### src/rtl/pipe_loader.sv
// Host program/debug controller: loads and reads back pipeline memories and registers,
// pulses core reset, and runs the core for N cycles. Optional breakpoint: PIPE_LOADER_BREAK_EN.
module pipe_loader #(
   parameter int RD_LAT  = 1,
   parameter int RST_CYC = 2
) (
   input  logic        clk,
   input  logic        reset,
   input  logic        cmd_valid,
   output logic        cmd_ready,
   input  logic [2:0]  cmd_op,
   input  logic [8:0]  cmd_addr,
   input  logic [63:0] cmd_data,
   input  logic        halt,
   output logic        rsp_valid,
   input  logic        rsp_ready,
   output logic [63:0] rsp_data,
   output logic [3:0]  rsp_flags,
   output logic        err,
   output logic        pipe_en,
   output logic        core_reset,
   output logic        imem_we,
   output logic        imem_re,
   output logic        dmem_we,
   output logic        dmem_re,
   output logic        reg_re,
   output logic [8:0]  imem_addr,
   output logic [31:0] imem_data,
   output logic [7:0]  dmem_addr,
   output logic [63:0] dmem_data,
   output logic [3:0]  reg_addr,
   input  logic [31:0] imem_out,
   input  logic [63:0] dmem_out,
   input  logic [63:0] reg_out,
   input  logic        N,
   input  logic        Z,
   input  logic        C,
   input  logic        V,
   input  logic [8:0]  PC
);
   localparam logic [2:0] OP_WR_IMEM  = 3'd0;
   localparam logic [2:0] OP_WR_DMEM  = 3'd1;
   localparam logic [2:0] OP_RUN      = 3'd2;
   localparam logic [2:0] OP_RD_IMEM  = 3'd3;
   localparam logic [2:0] OP_RD_DMEM  = 3'd4;
   localparam logic [2:0] OP_RD_REG   = 3'd5;
   localparam logic [2:0] OP_CORE_RST = 3'd6;
   localparam int         CNT_W       = 8;

   typedef enum logic [2:0] {
      S_IDLE  = 3'd0,
      S_WRITE = 3'd1,
      S_READ  = 3'd2,
      S_RUN   = 3'd3,
      S_CRST  = 3'd4,
      S_RSP   = 3'd5
   } state_t;

   state_t             r_state, w_state_nxt;
   logic [2:0]         r_op, w_op;
   logic [CNT_W-1:0]   r_cnt, w_cnt_nxt;
   logic [15:0]        r_len, r_exec, w_exec_nxt, w_exec_inc;
   logic               r_boot, r_cmd_ready, r_rsp_valid, r_err, r_core_reset;
   logic               r_imem_we, r_imem_re, r_dmem_we, r_dmem_re, r_reg_re;
   logic [8:0]         r_imem_addr;
   logic [31:0]        r_imem_data;
   logic [7:0]         r_dmem_addr;
   logic [63:0]        r_dmem_data;
   logic [3:0]         r_reg_addr;
   logic [63:0]        r_rsp_data, w_rsp_word;
   logic [3:0]         r_rsp_flags;
   logic               w_accept, w_rsp_load, w_err_set, w_bp_hit, w_stop;

   function automatic logic [63:0] run_word(input logic [8:0] pc, input logic [15:0] cyc,
                                            input logic halted, input logic bp);
      return {30'd0, bp, halted, cyc, 7'd0, pc};
   endfunction

   assign w_accept = cmd_valid & r_cmd_ready;
   assign w_op     = w_accept ? cmd_op : r_op;

`ifdef PIPE_LOADER_BREAK_EN
   logic [8:0] r_bp_addr;
   logic       r_bp_en;

   // Breakpoint target latched with each RUN command
   always_ff @(posedge clk) begin
      if (!reset) begin
         r_bp_addr <= 9'd0;
         r_bp_en   <= 1'b0;
      end else if (w_accept && cmd_op == OP_RUN) begin
         r_bp_addr <= cmd_addr;
         r_bp_en   <= cmd_data[16];
      end
   end

   // Checked against the PC before the cycle would execute
   assign w_bp_hit = (r_state == S_RUN) && r_bp_en && (PC == r_bp_addr);
`else
   assign w_bp_hit = 1'b0;
`endif

   assign w_stop  = halt | w_bp_hit;
   assign pipe_en = (r_state == S_RUN) && !w_stop;

   // Next-state and response-capture decode
   always_comb begin
      w_state_nxt = r_state;
      w_cnt_nxt   = r_cnt;
      w_exec_nxt  = r_exec;
      w_exec_inc  = r_exec + 16'd1;
      w_rsp_load  = 1'b0;
      w_rsp_word  = 64'd0;
      w_err_set   = 1'b0;
      case (r_state)
         S_IDLE: begin
            if (w_accept) begin
               w_cnt_nxt  = {CNT_W{1'b0}};
               w_exec_nxt = 16'd0;
               case (cmd_op)
                  OP_WR_IMEM, OP_WR_DMEM:           w_state_nxt = S_WRITE;
                  OP_RD_IMEM, OP_RD_DMEM, OP_RD_REG: w_state_nxt = S_READ;
                  OP_RUN: begin
                     if (cmd_data[15:0] == 16'd0) begin
                        w_state_nxt = S_RSP;
                        w_rsp_load  = 1'b1;
                        w_rsp_word  = run_word(PC, 16'd0, 1'b0, 1'b0);
                     end else begin
                        w_state_nxt = S_RUN;
                     end
                  end
                  OP_CORE_RST:                       w_state_nxt = S_CRST;
                  default:                           w_err_set   = 1'b1;
               endcase
            end else begin
               w_state_nxt = S_IDLE;
            end
         end
         S_WRITE: w_state_nxt = S_IDLE;
         S_READ: begin
            if (r_cnt == CNT_W'(RD_LAT)) begin
               w_state_nxt = S_RSP;
               w_rsp_load  = 1'b1;
               case (r_op)
                  OP_RD_IMEM: w_rsp_word = {32'd0, imem_out};
                  OP_RD_DMEM: w_rsp_word = dmem_out;
                  default:    w_rsp_word = reg_out;
               endcase
            end else begin
               w_cnt_nxt = r_cnt + CNT_W'(1);
            end
         end
         S_RUN: begin
            if (w_stop) begin
               w_state_nxt = S_RSP;
               w_rsp_load  = 1'b1;
               w_rsp_word  = run_word(PC, r_exec, halt, w_bp_hit);
            end else begin
               w_exec_nxt = w_exec_inc;
               if (w_exec_inc == r_len) begin
                  w_state_nxt = S_RSP;
                  w_rsp_load  = 1'b1;
                  w_rsp_word  = run_word(PC, w_exec_inc, 1'b0, 1'b0);
               end else begin
                  w_state_nxt = S_RUN;
               end
            end
         end
         S_CRST: begin
            if (r_cnt == CNT_W'(RST_CYC - 1)) begin
               w_state_nxt = S_IDLE;
            end else begin
               w_cnt_nxt = r_cnt + CNT_W'(1);
            end
         end
         S_RSP: begin
            if (rsp_ready) begin
               w_state_nxt = S_IDLE;
            end else begin
               w_state_nxt = S_RSP;
            end
         end
         default: w_state_nxt = S_IDLE;
      endcase
   end

   // State, counters and registered pipeline controls
   always_ff @(posedge clk) begin
      if (!reset) begin
         r_state      <= S_IDLE;
         r_op         <= 3'd0;
         r_cnt        <= {CNT_W{1'b0}};
         r_len        <= 16'd0;
         r_exec       <= 16'd0;
         r_boot       <= 1'b1;
         r_cmd_ready  <= 1'b0;
         r_rsp_valid  <= 1'b0;
         r_core_reset <= 1'b1;
         r_err        <= 1'b0;
         r_imem_we    <= 1'b0;
         r_imem_re    <= 1'b0;
         r_dmem_we    <= 1'b0;
         r_dmem_re    <= 1'b0;
         r_reg_re     <= 1'b0;
         r_rsp_data   <= 64'd0;
         r_rsp_flags  <= 4'd0;
      end else begin
         r_state      <= w_state_nxt;
         r_cnt        <= w_cnt_nxt;
         r_exec       <= w_exec_nxt;
         r_boot       <= 1'b0;
         r_cmd_ready  <= (w_state_nxt == S_IDLE);
         r_rsp_valid  <= (w_state_nxt == S_RSP);
         // Core reset also stretches one cycle past the block's own reset
         r_core_reset <= r_boot | (w_state_nxt == S_CRST);
         r_err        <= r_err | w_err_set;
         r_imem_we    <= (w_state_nxt == S_WRITE) && (w_op == OP_WR_IMEM);
         r_dmem_we    <= (w_state_nxt == S_WRITE) && (w_op == OP_WR_DMEM);
         r_imem_re    <= (w_state_nxt == S_READ) && (w_op == OP_RD_IMEM);
         r_dmem_re    <= (w_state_nxt == S_READ) && (w_op == OP_RD_DMEM);
         r_reg_re     <= (w_state_nxt == S_READ) && (w_op == OP_RD_REG);
         if (w_accept) r_op <= cmd_op;
         if (w_accept && cmd_op == OP_RUN) r_len <= cmd_data[15:0];
         if (w_rsp_load) begin
            r_rsp_data  <= w_rsp_word;
            r_rsp_flags <= {N, Z, C, V};
         end
      end
   end

   // Address/data ports update only when a command targets them
   always_ff @(posedge clk) begin
      if (!reset) begin
         r_imem_addr <= 9'd0;
         r_imem_data <= 32'd0;
         r_dmem_addr <= 8'd0;
         r_dmem_data <= 64'd0;
         r_reg_addr  <= 4'd0;
      end else if (w_accept) begin
         if (cmd_op == OP_WR_IMEM || cmd_op == OP_RD_IMEM) r_imem_addr <= cmd_addr;
         if (cmd_op == OP_WR_IMEM) r_imem_data <= cmd_data[31:0];
         if (cmd_op == OP_WR_DMEM || cmd_op == OP_RD_DMEM) r_dmem_addr <= cmd_addr[7:0];
         if (cmd_op == OP_WR_DMEM) r_dmem_data <= cmd_data;
         if (cmd_op == OP_RD_REG) r_reg_addr <= cmd_addr[3:0];
      end
   end

   assign cmd_ready  = r_cmd_ready;
   assign rsp_valid  = r_rsp_valid;
   assign rsp_data   = r_rsp_data;
   assign rsp_flags  = r_rsp_flags;
   assign err        = r_err;
   assign core_reset = r_core_reset;
   assign imem_we    = r_imem_we;
   assign imem_re    = r_imem_re;
   assign dmem_we    = r_dmem_we;
   assign dmem_re    = r_dmem_re;
   assign reg_re     = r_reg_re;
   assign imem_addr  = r_imem_addr;
   assign imem_data  = r_imem_data;
   assign dmem_addr  = r_dmem_addr;
   assign dmem_data  = r_dmem_data;
   assign reg_addr   = r_reg_addr;
endmodule
### config.mk
export PLATFORM = ihp-sg13g2
export DESIGN_NAME = pipe_loader
export DESIGN_NICKNAME = d
export VERILOG_FILES = /design/src/rtl/pipe_loader.sv
export SDC_FILE = /design/constraint.sdc
export NUM_CORES = 1
export LEC_CHECK = 0
export BUFFER_PORTS_ARGS = -buffer_cell sg13g2_buf_2
export CAP_MARGIN = 20
export CORE_MARGIN = 20
export CORE_UTILIZATION = 50
export DETAILED_ROUTE_END_ITERATION = 6
export PLACE_DENSITY = 0.87
export SLEW_MARGIN = 25
export SYNTH_ARGS = -nofsm -noshare
export SYNTH_HDL_FRONTEND = slang
export SYNTH_SLANG_ARGS = --single-unit
### constraint.sdc
create_clock -name clk -period 2.35 [get_ports clk]
set_input_delay 0.3525 -clock clk [delete_from_list [all_inputs] [get_ports clk]]
set_output_delay 0.3525 -clock clk [all_outputs]
set_load 0.03 [all_outputs]
==> flow_metrics.py, run 1 <==
metrics = {
    "yosys": {
        "synth_warnings": 1,
        "yosysTopAreaCell": "dfrbpq_1",
        "synth_most_common_cell": "dfrbpq_1",
        "synth_area_sq_mm": 0.0226,
        "ys_types": 34,
        "seq_area_frac_synth": 0.521,
        "ys_ff_latch": 241,
        "synth.area.top_cells": "dfrbpq_1 (52%), a21oi_1 (6.9%), nand2_1 (6.5%)",
        "netlist_instances": 1424,
        "synth_ff_type": "dfrbpq_1",
        "synth_top_area_share": 0.521,
        "avgSynthCellArea_sq_um": 15.9,
        "synthTopCellsByCount": "dfrbpq_1 (241), nand2_1 (202), a21oi_1 (172), nand2b_1 (132), a22oi_1 (115)",
    },
    "sta": {
        "slew_headroom": 0.789,
        "finalClockSkew_ns": 0.0115,
        "drv_fanout": 0,
        "setup_viol": 0,
        "finalCriticalPeriod_ns": 2.20,
        "fin_ws_ns": 0.150,
        "hold_slack_ns": 0.231,
        "fin_crit_sh": 0.936,
        "fmax_mhz": 454,
        "hold_violations": 0,
        "slew_violations": 0,
        "worst_pin_slew_ns": 0.530,
        "tns_ns": 0,
    },
    "global_routing": {
        "globalRouteTotalUtil": 0.125,
        "grt_max_degree": 9,
        "grt_first_pass_wirelength_um": 92800,
        "antenna_found_initial": 0,
        "grt_pass1_vias": 12500,
        "overflow": 0,
    },
    "setup_path": {
        "cp.required_ns": 2.51,
        "arrival_ns": 2.36,
        "crit_fanout": 8,
        "cp-end-kind": "register",
        "r2r-end": "rsp_data[53]$_SDFFE_PN0P_",
        "crit_start": "r_exec[3]$_SDFFE_PN0P_",
        "reg2regPathDepth": 13,
        "rr_startpoint": "r_exec[3]$_SDFFE_PN0P_",
        "reg2reg_slack_ns": 0.15,
        "crit_end": "rsp_data[53]$_SDFFE_PN0P_",
        "worst-setup-path-type": "reg2reg",
        "cp-start-kind": "register",
    },
    "floorplan": {
        "initial_utilization": 0.512,
        "fp-row-count": 55,
        "core_area_sq_mm": 0.0442,
        "io-pin-count": 449,
        "die_y_um": 253,
        "die_area_sq_mm": 0.0639,
        "die_w_um": 253,
        "tap_cells": 0,
    },
    "pwr": {
        "powerDensity_mw_per_mm2": 323,
        "vdd_drop_max_mv": 7.32,
        "p_total_uw": 9840,
        "leakagePower_uw": 1.04,
    },
    "clock_tree": {
        "clkTransAtPathRegs_ns": 0.02,
        "clk-insertion-delay-late_ns": 0.30,
        "cts_made_buffers": 40,
        "postCtsHoldBufs": 0,
        "cts_sinks": 241,
        "cts_tree": "built",
        "h-tree-depth": 3,
        "cts_buffer_depth": 3,
        "cts-root-buf": "buf_8",
    },
    "routing": {
        "drt-vias-per-instance": 5.76,
        "wl_per_cell_um": 28.7,
        "wirelength_um": 63400,
        "first_pass_iters": 5,
        "dr_wl_metal4_um": 2430,
        "wl_metal3_um": 30300,
        "drt_iter0_drc": 837,
        "drc": 0,
        "vias": 12700,
        "antenna_left": 0,
        "wl_metal2_um": 30600,
    },
    "layout": {
        "fin_nets": 2462,
        "drive_gt1_frac": 0.234,
        "diodes": 0,
        "syn2layout_area_growth_pct": 34.4,
        "final_util": 0.689,
    },
    "placement": {
        "dp_slack_ns": 0.0274,
        "port_buffers": 448,
        "dpl.hpwl_um": 52800,
        "place_congestion": 0.668,
    },
    "run": {
        "cap_violations": 0,
    },
    "hold_path": {
        "hold_path.class": "in2reg",
    },
    "outcome": {
        "outcome": "finished, final reports clean",
    },
}
[where the power goes]
part	internal [uW]	switching, uW
Combinational	262	399
Sequential	5640	27.1
Clock	2320	1200
Total	8220	1620
[through the flow]
step	instance area, sq um	cells
6_report	30400	2209
3_3_place_gp	28600	2152
2_1_floorplan	24400	1664
5_1_grt	30400	2209
4_1_cts	30300	2195
3_5_place_dp	28600	2152
[layout by cell type (no fill, tap or decap), types with 3 or more instances in the layout]
cell and instances:
a21o_1 5, buf_1 168, nand3_1 13, nand2_1 202, buf_2 462, or3_1 3, nor4_1 20, or2_1 5
tiehi 241, nand4_1 19, xnor2_1 12, and4_1 5, and3_1 5, nor2_1 91, buf_16 33, dfrbpq_1 241
inv_1 63, buf_8 10, nor2b_1 17, xor2_1 9, nand2b_1 132, nor3_1 25, o21ai_1 38, a22oi_1 115
a21oi_1 172, or4_1 3, nand3b_1 6, a221oi_1 34, buf_4 3, nor4_2 4, mux2_1 19, and2_1 30
[how the worst min path moves through the flow]
| stage | to | cells after the start | slack [ns] | start |
|---|---|---|---|---|
| floorplan | core_reset$_SDFF_PN1_ | 1 | 0.28 | r_boot$_DFF_P_ |
| global placement | err$_SDFF_PN0_ | 2 | 0.28 | err$_SDFF_PN0_ |
| detailed placement | err$_SDFF_PN0_ | 2 | 0.28 | err$_SDFF_PN0_ |
| CTS | dmem_data[35]$_SDFFE_PN0P_ | 3 | 0.20 | cmd_data[35] |
| global route | dmem_data[43]$_SDFFE_PN0P_ | 3 | 0.20 | cmd_data[43] |
| finish | dmem_data[49]$_SDFFE_PN0P_ | 3 | 0.23 | cmd_data[49] |
[registers in the layout, indices dropped and copies added (netlist names)]
signal      cells
dmem_data      64
rsp_data       64
imem_data      32
r_exec         16
r_len          16
imem_addr       9
dmem_addr       8
r_cnt           8
reg_addr        4
rsp_flags       4
r_op            3
r_state         3
cmd_ready       1
core_reset      1
dmem_re         1
dmem_we         1
err             1
imem_re         1
imem_we         1
r_boot          1
reg_re          1
rsp_valid       1
[layer usage]
| metal | part of all wire | GRT usage |
|---|---|---|
| Metal3 | 0.48 | 0.212 |
| Metal4 | 0.038 | 0.00142 |
| Metal2 | 0.48 | 0.294 |
| Metal5 | 0.0015 | 0.000107 |
[worst max-delay path, stage by stage (launching register included)]
cell,delay [ns]
dfrbpq_1,0.22
buf_2,0.13
nand3_1,0.08
buf_4,0.10
nor4_2,0.17
or2_1,0.14
nand4_1,0.14
and4_1,0.17
a221oi_1,0.24
buf_4,0.18
buf_2,0.13
buf_2,0.15
a22oi_1,0.11
nor2_1,0.09
[cell type report]
cell class | count | area (sq um)
clock buffer | 42 | 1710
clock inverter | 1 | 5.44
fill | 2154 | 13800
inverter | 62 | 337
multi-input combinational | 988 | 9360
sequential | 241 | 11800
tie | 241 | 1750
timing repair buffer | 634 | 5480
[cell families after synthesis]
family | count (synthesis) | share of synthesized area
AO/OA/AOI/OAI | 364 | 0.164
XOR/XNOR | 21 | 0.0135
buffers and inverters | 194 | 0.0660
flip-flops | 241 | 0.521
multiplexers | 19 | 0.0152
other | 1 | 0.000321
AND/OR/NAND/NOR | 584 | 0.220
[what timing repair did]
action / CTS / global route
resized for setup: 0 / 8
endpoints found under the setup margin: 0 / 48
setup buffers: 0 / 14
Note: power is estimated with default switching activity, not from simulation.
==> inputs of run 2 (changes only) <==
CORE_UTILIZATION = 40   (was 50)
PLACE_DENSITY = 0.73   (was 0.87)
==> run 2 against run 1 <==
- cell area is essentially flat
- via count fell by 3.3%
- non-clock buffer count up 1
- die area is 21% higher
- clock power about the same
- register-to-register slack about the same
- power grew 0.26%
- count of clock-buffer cells in the layout did not move
- setup slack got worse by 0.0072 ns
- flip-flop and latch count unchanged
- critical path type unchanged
- highest routed layer is now Metal4
==> flow_metrics.py, run 2 (synthesis results as in run 1) <==
metrics = {
    "outcome": {
        "outcome": "finished, final reports clean",
    },
    "clock_tree": {
        "clk-insertion-delay-late_ns": 0.30,
        "cts_buffer_depth": 3,
        "cts_sinks": 241,
        "cts_made_buffers": 40,
        "cts-root-buf": "buf_8",
        "cts_tree": "built",
        "clkTransAtPathRegs_ns": 0.03,
        "h-tree-depth": 3,
    },
    "pwr": {
        "vdd_drop_max_mv": 16.4,
        "leakagePower_uw": 1.73,
        "powerDensity_mw_per_mm2": 324,
    },
    "setup_path": {
        "worst-setup-path-type": "reg2reg",
        "cp.required_ns": 2.52,
        "cp_slowest_cell": "and4_1",
        "reg2reg_slack_ns": 0.14,
        "crit_chain": "and4_1 > nand4_1 > or2_1 > a22oi_1 > and4_1 > a221oi_1 > buf_8 > buf_1 > buf_1 > nand2b_1 > a21oi_1",
        "cp-end-kind": "register",
        "rr_startpoint": "r_exec[3]$_SDFFE_PN0P_",
        "cpLargestDelayFamily": "simple AND/OR/NAND/NOR gates",
        "timing.critical_path.buf_inv": 3,
        "crit_fanout": 8,
        "slowest_delay_ns": 0.31,
        "arrival_ns": 2.38,
        "reg2regPathDepth": 11,
        "r2r-end": "rsp_flags[2]$_SDFFE_PN0P_",
        "cp-start-kind": "register",
    },
    "floorplan": {
        "io-pin-count": 449,
        "die_area_sq_mm": 0.0772,
        "fp-row-count": 62,
        "die_y_um": 278,
        "core_area_sq_mm": 0.0557,
        "die_w_um": 278,
        "initial_utilization": 0.407,
        "tap_cells": 0,
    },
    "layout": {
        "diodes": 0,
        "fin_nets": 2463,
        "most-common-layout-cells": "buf_2 (459), dfrbpq_1 (241), tiehi (241), nand2_1 (202), buf_1 (173)",
        "drive_gt1_frac": 0.230,
        "final_common_cell": "buf_2",
        "stdcell_count": 2210,
        "syn2layout_area_growth_pct": 34.4,
    },
    "hold_path": {
        "holdPathEnd": "imem_addr[8]$_SDFFE_PN0P_",
        "hold_path.class": "in2reg",
        "holdPathStages": 3,
        "min-delay-start": "cmd_addr[8]",
    },
    "placement": {
        "port_buffers": 448,
        "dpl.hpwl_um": 51800,
        "dp_cells": 2160,
        "place_congestion": 0.610,
    },
    "routing": {
        "vias": 12300,
        "wirelength_um": 61900,
        "drc": 0,
        "wl_per_cell_um": 28.0,
        "drt_iter0_drc": 642,
        "first_pass_iters": 4,
        "antenna_left": 0,
        "drt-vias-per-instance": 5.56,
    },
    "sta": {
        "fmax_mhz": 453,
        "setup_viol": 0,
        "hold_violations": 0,
        "finalClockSkew_ns": 0.0143,
        "tns_ns": 0,
        "rsz0062_at_grt": "no",
        "fin_crit_sh": 0.939,
        "worst_pin_slew_ns": 0.642,
        "finalCriticalPeriod_ns": 2.21,
        "hold_slack_ns": 0.227,
        "slew_headroom": 0.744,
        "slew_violations": 0,
        "drv_fanout": 0,
    },
    "global_routing": {
        "overflow": 0,
        "globalRouteTotalUtil": 0.101,
        "grt_pass1_vias": 12500,
        "grt_first_pass_wirelength_um": 90100,
        "grt_max_degree": 9,
        "antenna_found_initial": 0,
    },
    "run": {
        "cap_violations": 0,
    },
}
-- run 2: power breakdown --
group / switching [uW] / internal (uW)
sequential: 26.4 / 5640
combinational: 391 / 262
clock: 1230 / 2320
-- run 2: through the flow --
step | area (sq um) | total power, uW | util | setup slack [ns]
2_1_floorplan | 24400 | 6040 | - | 0.468
3_3_place_gp | 28600 | 6340 | 0.515 | 0.216
5_1_grt | 30400 | 10100 | 0.546 | 0.0149
6_report | 30400 | 9870 | 0.546 | 0.143
4_1_cts | 30400 | 9890 | 0.545 | 0.0889
3_5_place_dp | 28600 | 6340 | 0.515 | 0.127
-- run 2: per-layer routing --
| metal | wire (um) | vias to the layer above | global-route usage |
|---|---|---|---|
| Metal5 | 0 | - | 0 |
| Metal4 | 1510 | 0 | 0.000727 |
| Metal3 | 30800 | 315 | 0.179 |
| Metal2 | 29600 | 5561 | 0.230 |
| Metal1 | - | 6418 | - |
-- run 2: layout make-up --
cell class,instances,area (sq um)
sequential,241,11800
fill,3173,25300
multi-input combinational,988,9340
tie,241,1750
clock inverter,1,5.44
inverter,62,337
clock buffer,42,1710
timing repair buffer,635,5480
-- run 2: worst reg2reg max path, delay by kind of cell, from the launching register on --
family                 cells  stage delay, ns
AND/OR/NAND/NOR            5            0.99
AO/OA/AOI/OAI              3            0.45
buffers and inverters      3            0.40
flip-flops                 1            0.24
-- run 2: how the worst max path moves through the flow --
stage | from | end | slack (ns) | cells after the start
after global routing | r_exec[3]$_SDFFE_PN0P_ | rsp_flags[2]$_SDFFE_PN0P_ | 0.01 | 12
after detailed placement | r_exec[1]$_SDFFE_PN0P_ | rsp_data[29]$_SDFFE_PN0P_ | 0.13 | 10
after floorplan | r_exec[3]$_SDFFE_PN0P_ | rsp_data[28]$_SDFFE_PN0P_ | 0.47 | 12
after global placement | r_exec[3]$_SDFFE_PN0P_ | rsp_data[29]$_SDFFE_PN0P_ | 0.22 | 9
after CTS | r_exec[1]$_SDFFE_PN0P_ | rsp_data[29]$_SDFFE_PN0P_ | 0.09 | 10
final | r_exec[3]$_SDFFE_PN0P_ | rsp_flags[2]$_SDFFE_PN0P_ | 0.14 | 11
-- run 2: repair_timing --
action / CTS / global route
setup endpoints to repair: 0 / 36
hold buffers: 0 / 0
setup buffers: 0 / 7
resized for setup: 0 / 0
==> inputs of run 3 (changes only) <==
BUFFER_PORTS_ARGS = unset   (was -buffer_cell sg13g2_buf_2)
CORE_MARGIN = 25   (was 20)
DONT_BUFFER_PORTS = 1   (was unset)
PLACE_DENSITY = 0.64   (was 0.73)
==> run 3 against run 2 <==
- register-to-register slack about the same
- clock skew is 0.0040 ns lower
- non-clock buffer count decreased by 460
- power fell by 2.2%
- largest power group unchanged
- highest routed layer unchanged
==> flow_metrics.py, run 3 (synthesis results as in run 1) <==
metrics = {
    "sta": {
        "hold_violations": 0,
        "rsz0062_at_grt": "no",
        "finalCriticalPeriod_ns": 2.20,
        "fin_ws_ns": 0.150,
        "setup_viol": 0,
        "drv_fanout": 0,
        "fmax_mhz": 455,
        "fin_crit_sh": 0.936,
        "worst_pin_slew_ns": 0.521,
        "slew_violations": 0,
        "finalClockSkew_ns": 0.0103,
        "slew_headroom": 0.792,
        "tns_ns": 0,
    },
    "floorplan": {
        "io-pin-count": 449,
        "tap_cells": 0,
        "initial_utilization": 0.408,
        "die_y_um": 288,
        "core_area_sq_mm": 0.0556,
        "fp-row-count": 62,
        "die_area_sq_mm": 0.0829,
        "die_w_um": 288,
    },
    "setup_path": {
        "timing.critical_path.buf_inv": 4,
        "cpLargestDelayFamily": "simple AND/OR/NAND/NOR gates",
        "arrival_ns": 2.37,
        "slowest_delay_ns": 0.26,
        "cp.required_ns": 2.52,
        "crit_chain": "buf_1 > and3_1 > nand4_1 > or3_1 > a22oi_1 > and4_1 > a221oi_1 > buf_8 > buf_2 > buf_1 > a22oi_1 > nor2_1",
        "worst-setup-path-type": "reg2reg",
        "cp-start-kind": "register",
        "crit_fanout": 8,
        "cp_slowest_cell": "a22oi_1",
        "cp-end-kind": "register",
    },
    "global_routing": {
        "grt_max_degree": 23,
        "antenna_found_initial": 0,
        "grt_pass1_vias": 10800,
        "overflow": 0,
        "grt_first_pass_wirelength_um": 84900,
        "globalRouteTotalUtil": 0.0909,
    },
    "layout": {
        "fillerInstances": 3303,
        "drive_gt1_frac": 0.0337,
        "fin_nets": 2003,
        "syn2layout_area_growth_pct": 16.2,
        "most-common-layout-cells": "dfrbpq_1 (241), tiehi (241), nand2_1 (202), a21oi_1 (172), buf_1 (163)",
        "diodes": 0,
    },
    "pwr": {
        "powerDensity_mw_per_mm2": 367,
        "leakagePower_uw": 1.93,
        "p_total_uw": 9650,
        "vdd_drop_max_mv": 5.86,
    },
    "clock_tree": {
        "clkTransAtPathRegs_ns": 0.03,
        "postCtsHoldBufs": 0,
        "cts_sinks": 241,
        "h-tree-depth": 3,
        "cts_tree": "built",
        "cts-root-buf": "buf_8",
        "cts_buffer_depth": 3,
        "cts_resized": 0,
        "clk-insertion-delay-late_ns": 0.30,
        "cts_made_buffers": 40,
    },
    "routing": {
        "drc": 0,
        "antenna_left": 0,
        "first_pass_iters": 5,
        "wl_per_cell_um": 34.2,
        "wirelength_um": 59800,
        "vias": 10600,
        "drt-vias-per-instance": 6.08,
        "drt_iter0_drc": 644,
    },
    "outcome": {
        "outcome": "finished, final reports clean",
    },
    "placement": {
        "dp_slack_ns": 0.201,
        "dpl.hpwl_um": 50500,
        "port_buffers": 0,
        "place_congestion": 0.631,
    },
    "hold_path": {
        "hold_path.class": "in2reg",
    },
    "run": {
        "cap_violations": 0,
    },
}
## run 3: cell count changes in the layout (fill, tap and decap cells not counted)
| cell | delta |
|---|---|
| buf_2 | -453 |
| buf_8 | +3 |
| buf_1 | -10 |
## run 3: cell type report
class,count,area (sq um),area share
sequential,241,11800,0.449
multi-input combinational,988,9340,0.355
tie,241,1750,0.0665
clock buffer,42,1710,0.0650
timing repair buffer,175,1370,0.0521
inverter,62,337,0.0128
clock inverter,1,5.44,0.000207
## run 3: where the power goes
part	internal (uW)	switching, uW
registers	5640	82.8
logic	130	259
clock network	2320	1220
## run 3: through the flow
step / instance area (sq um) / hold WS, ns / std cells / utilization
4_1_cts: 26300 / 0.132 / 1749 / 0.473
3_5_place_dp: 24600 / 0.286 / 1706 / 0.442
5_1_grt: 26300 / 0.116 / 1750 / 0.474
2_1_floorplan: 24400 / 0.281 / 1664 / -
6_report: 26300 / 0.153 / 1750 / 0.474
3_3_place_gp: 24600 / 0.287 / 1706 / 0.442
## run 3: worst register-to-register path, stage by stage (launching register included)
cell      delay, ns
dfrbpq_1       0.21
buf_1          0.16
and3_1         0.16
nand4_1        0.18
or3_1          0.17
a22oi_1        0.26
and4_1         0.24
a221oi_1       0.11
buf_8          0.12
buf_2          0.11
buf_1          0.16
a22oi_1        0.14
nor2_1         0.06
## run 3: worst paths after layout
kind | slack (ns) | cells after the start | endpoint | startpoint
hold reg to reg | 0.30 | 1 | core_reset$_SDFF_PN1_ | r_boot$_DFF_P_
setup / recovery | 0.15 | 12 | rsp_data[63]$_SDFFE_PN0P_ | r_exec[3]$_SDFFE_PN0P_
setup reg to reg | 0.15 | 12 | rsp_data[63]$_SDFFE_PN0P_ | r_exec[3]$_SDFFE_PN0P_
hold / removal | 0.15 | 2 | cmd_ready$_SDFF_PN0_ | reset
## run 3: timing repair
action                     4_1_cts  5_1_grt
setup endpoints to repair        0        4
hold endpoints to repair         0        0
setup buffers                    0        1
## run 3: per-layer routing
metal	track usage	routed length, um	vias to the layer above
Metal3	0.163	30100	209
Metal4	0.000312	1270	0
Metal1	-	-	5500
Metal5	0	0	-
Metal2	0.204	28500	4924
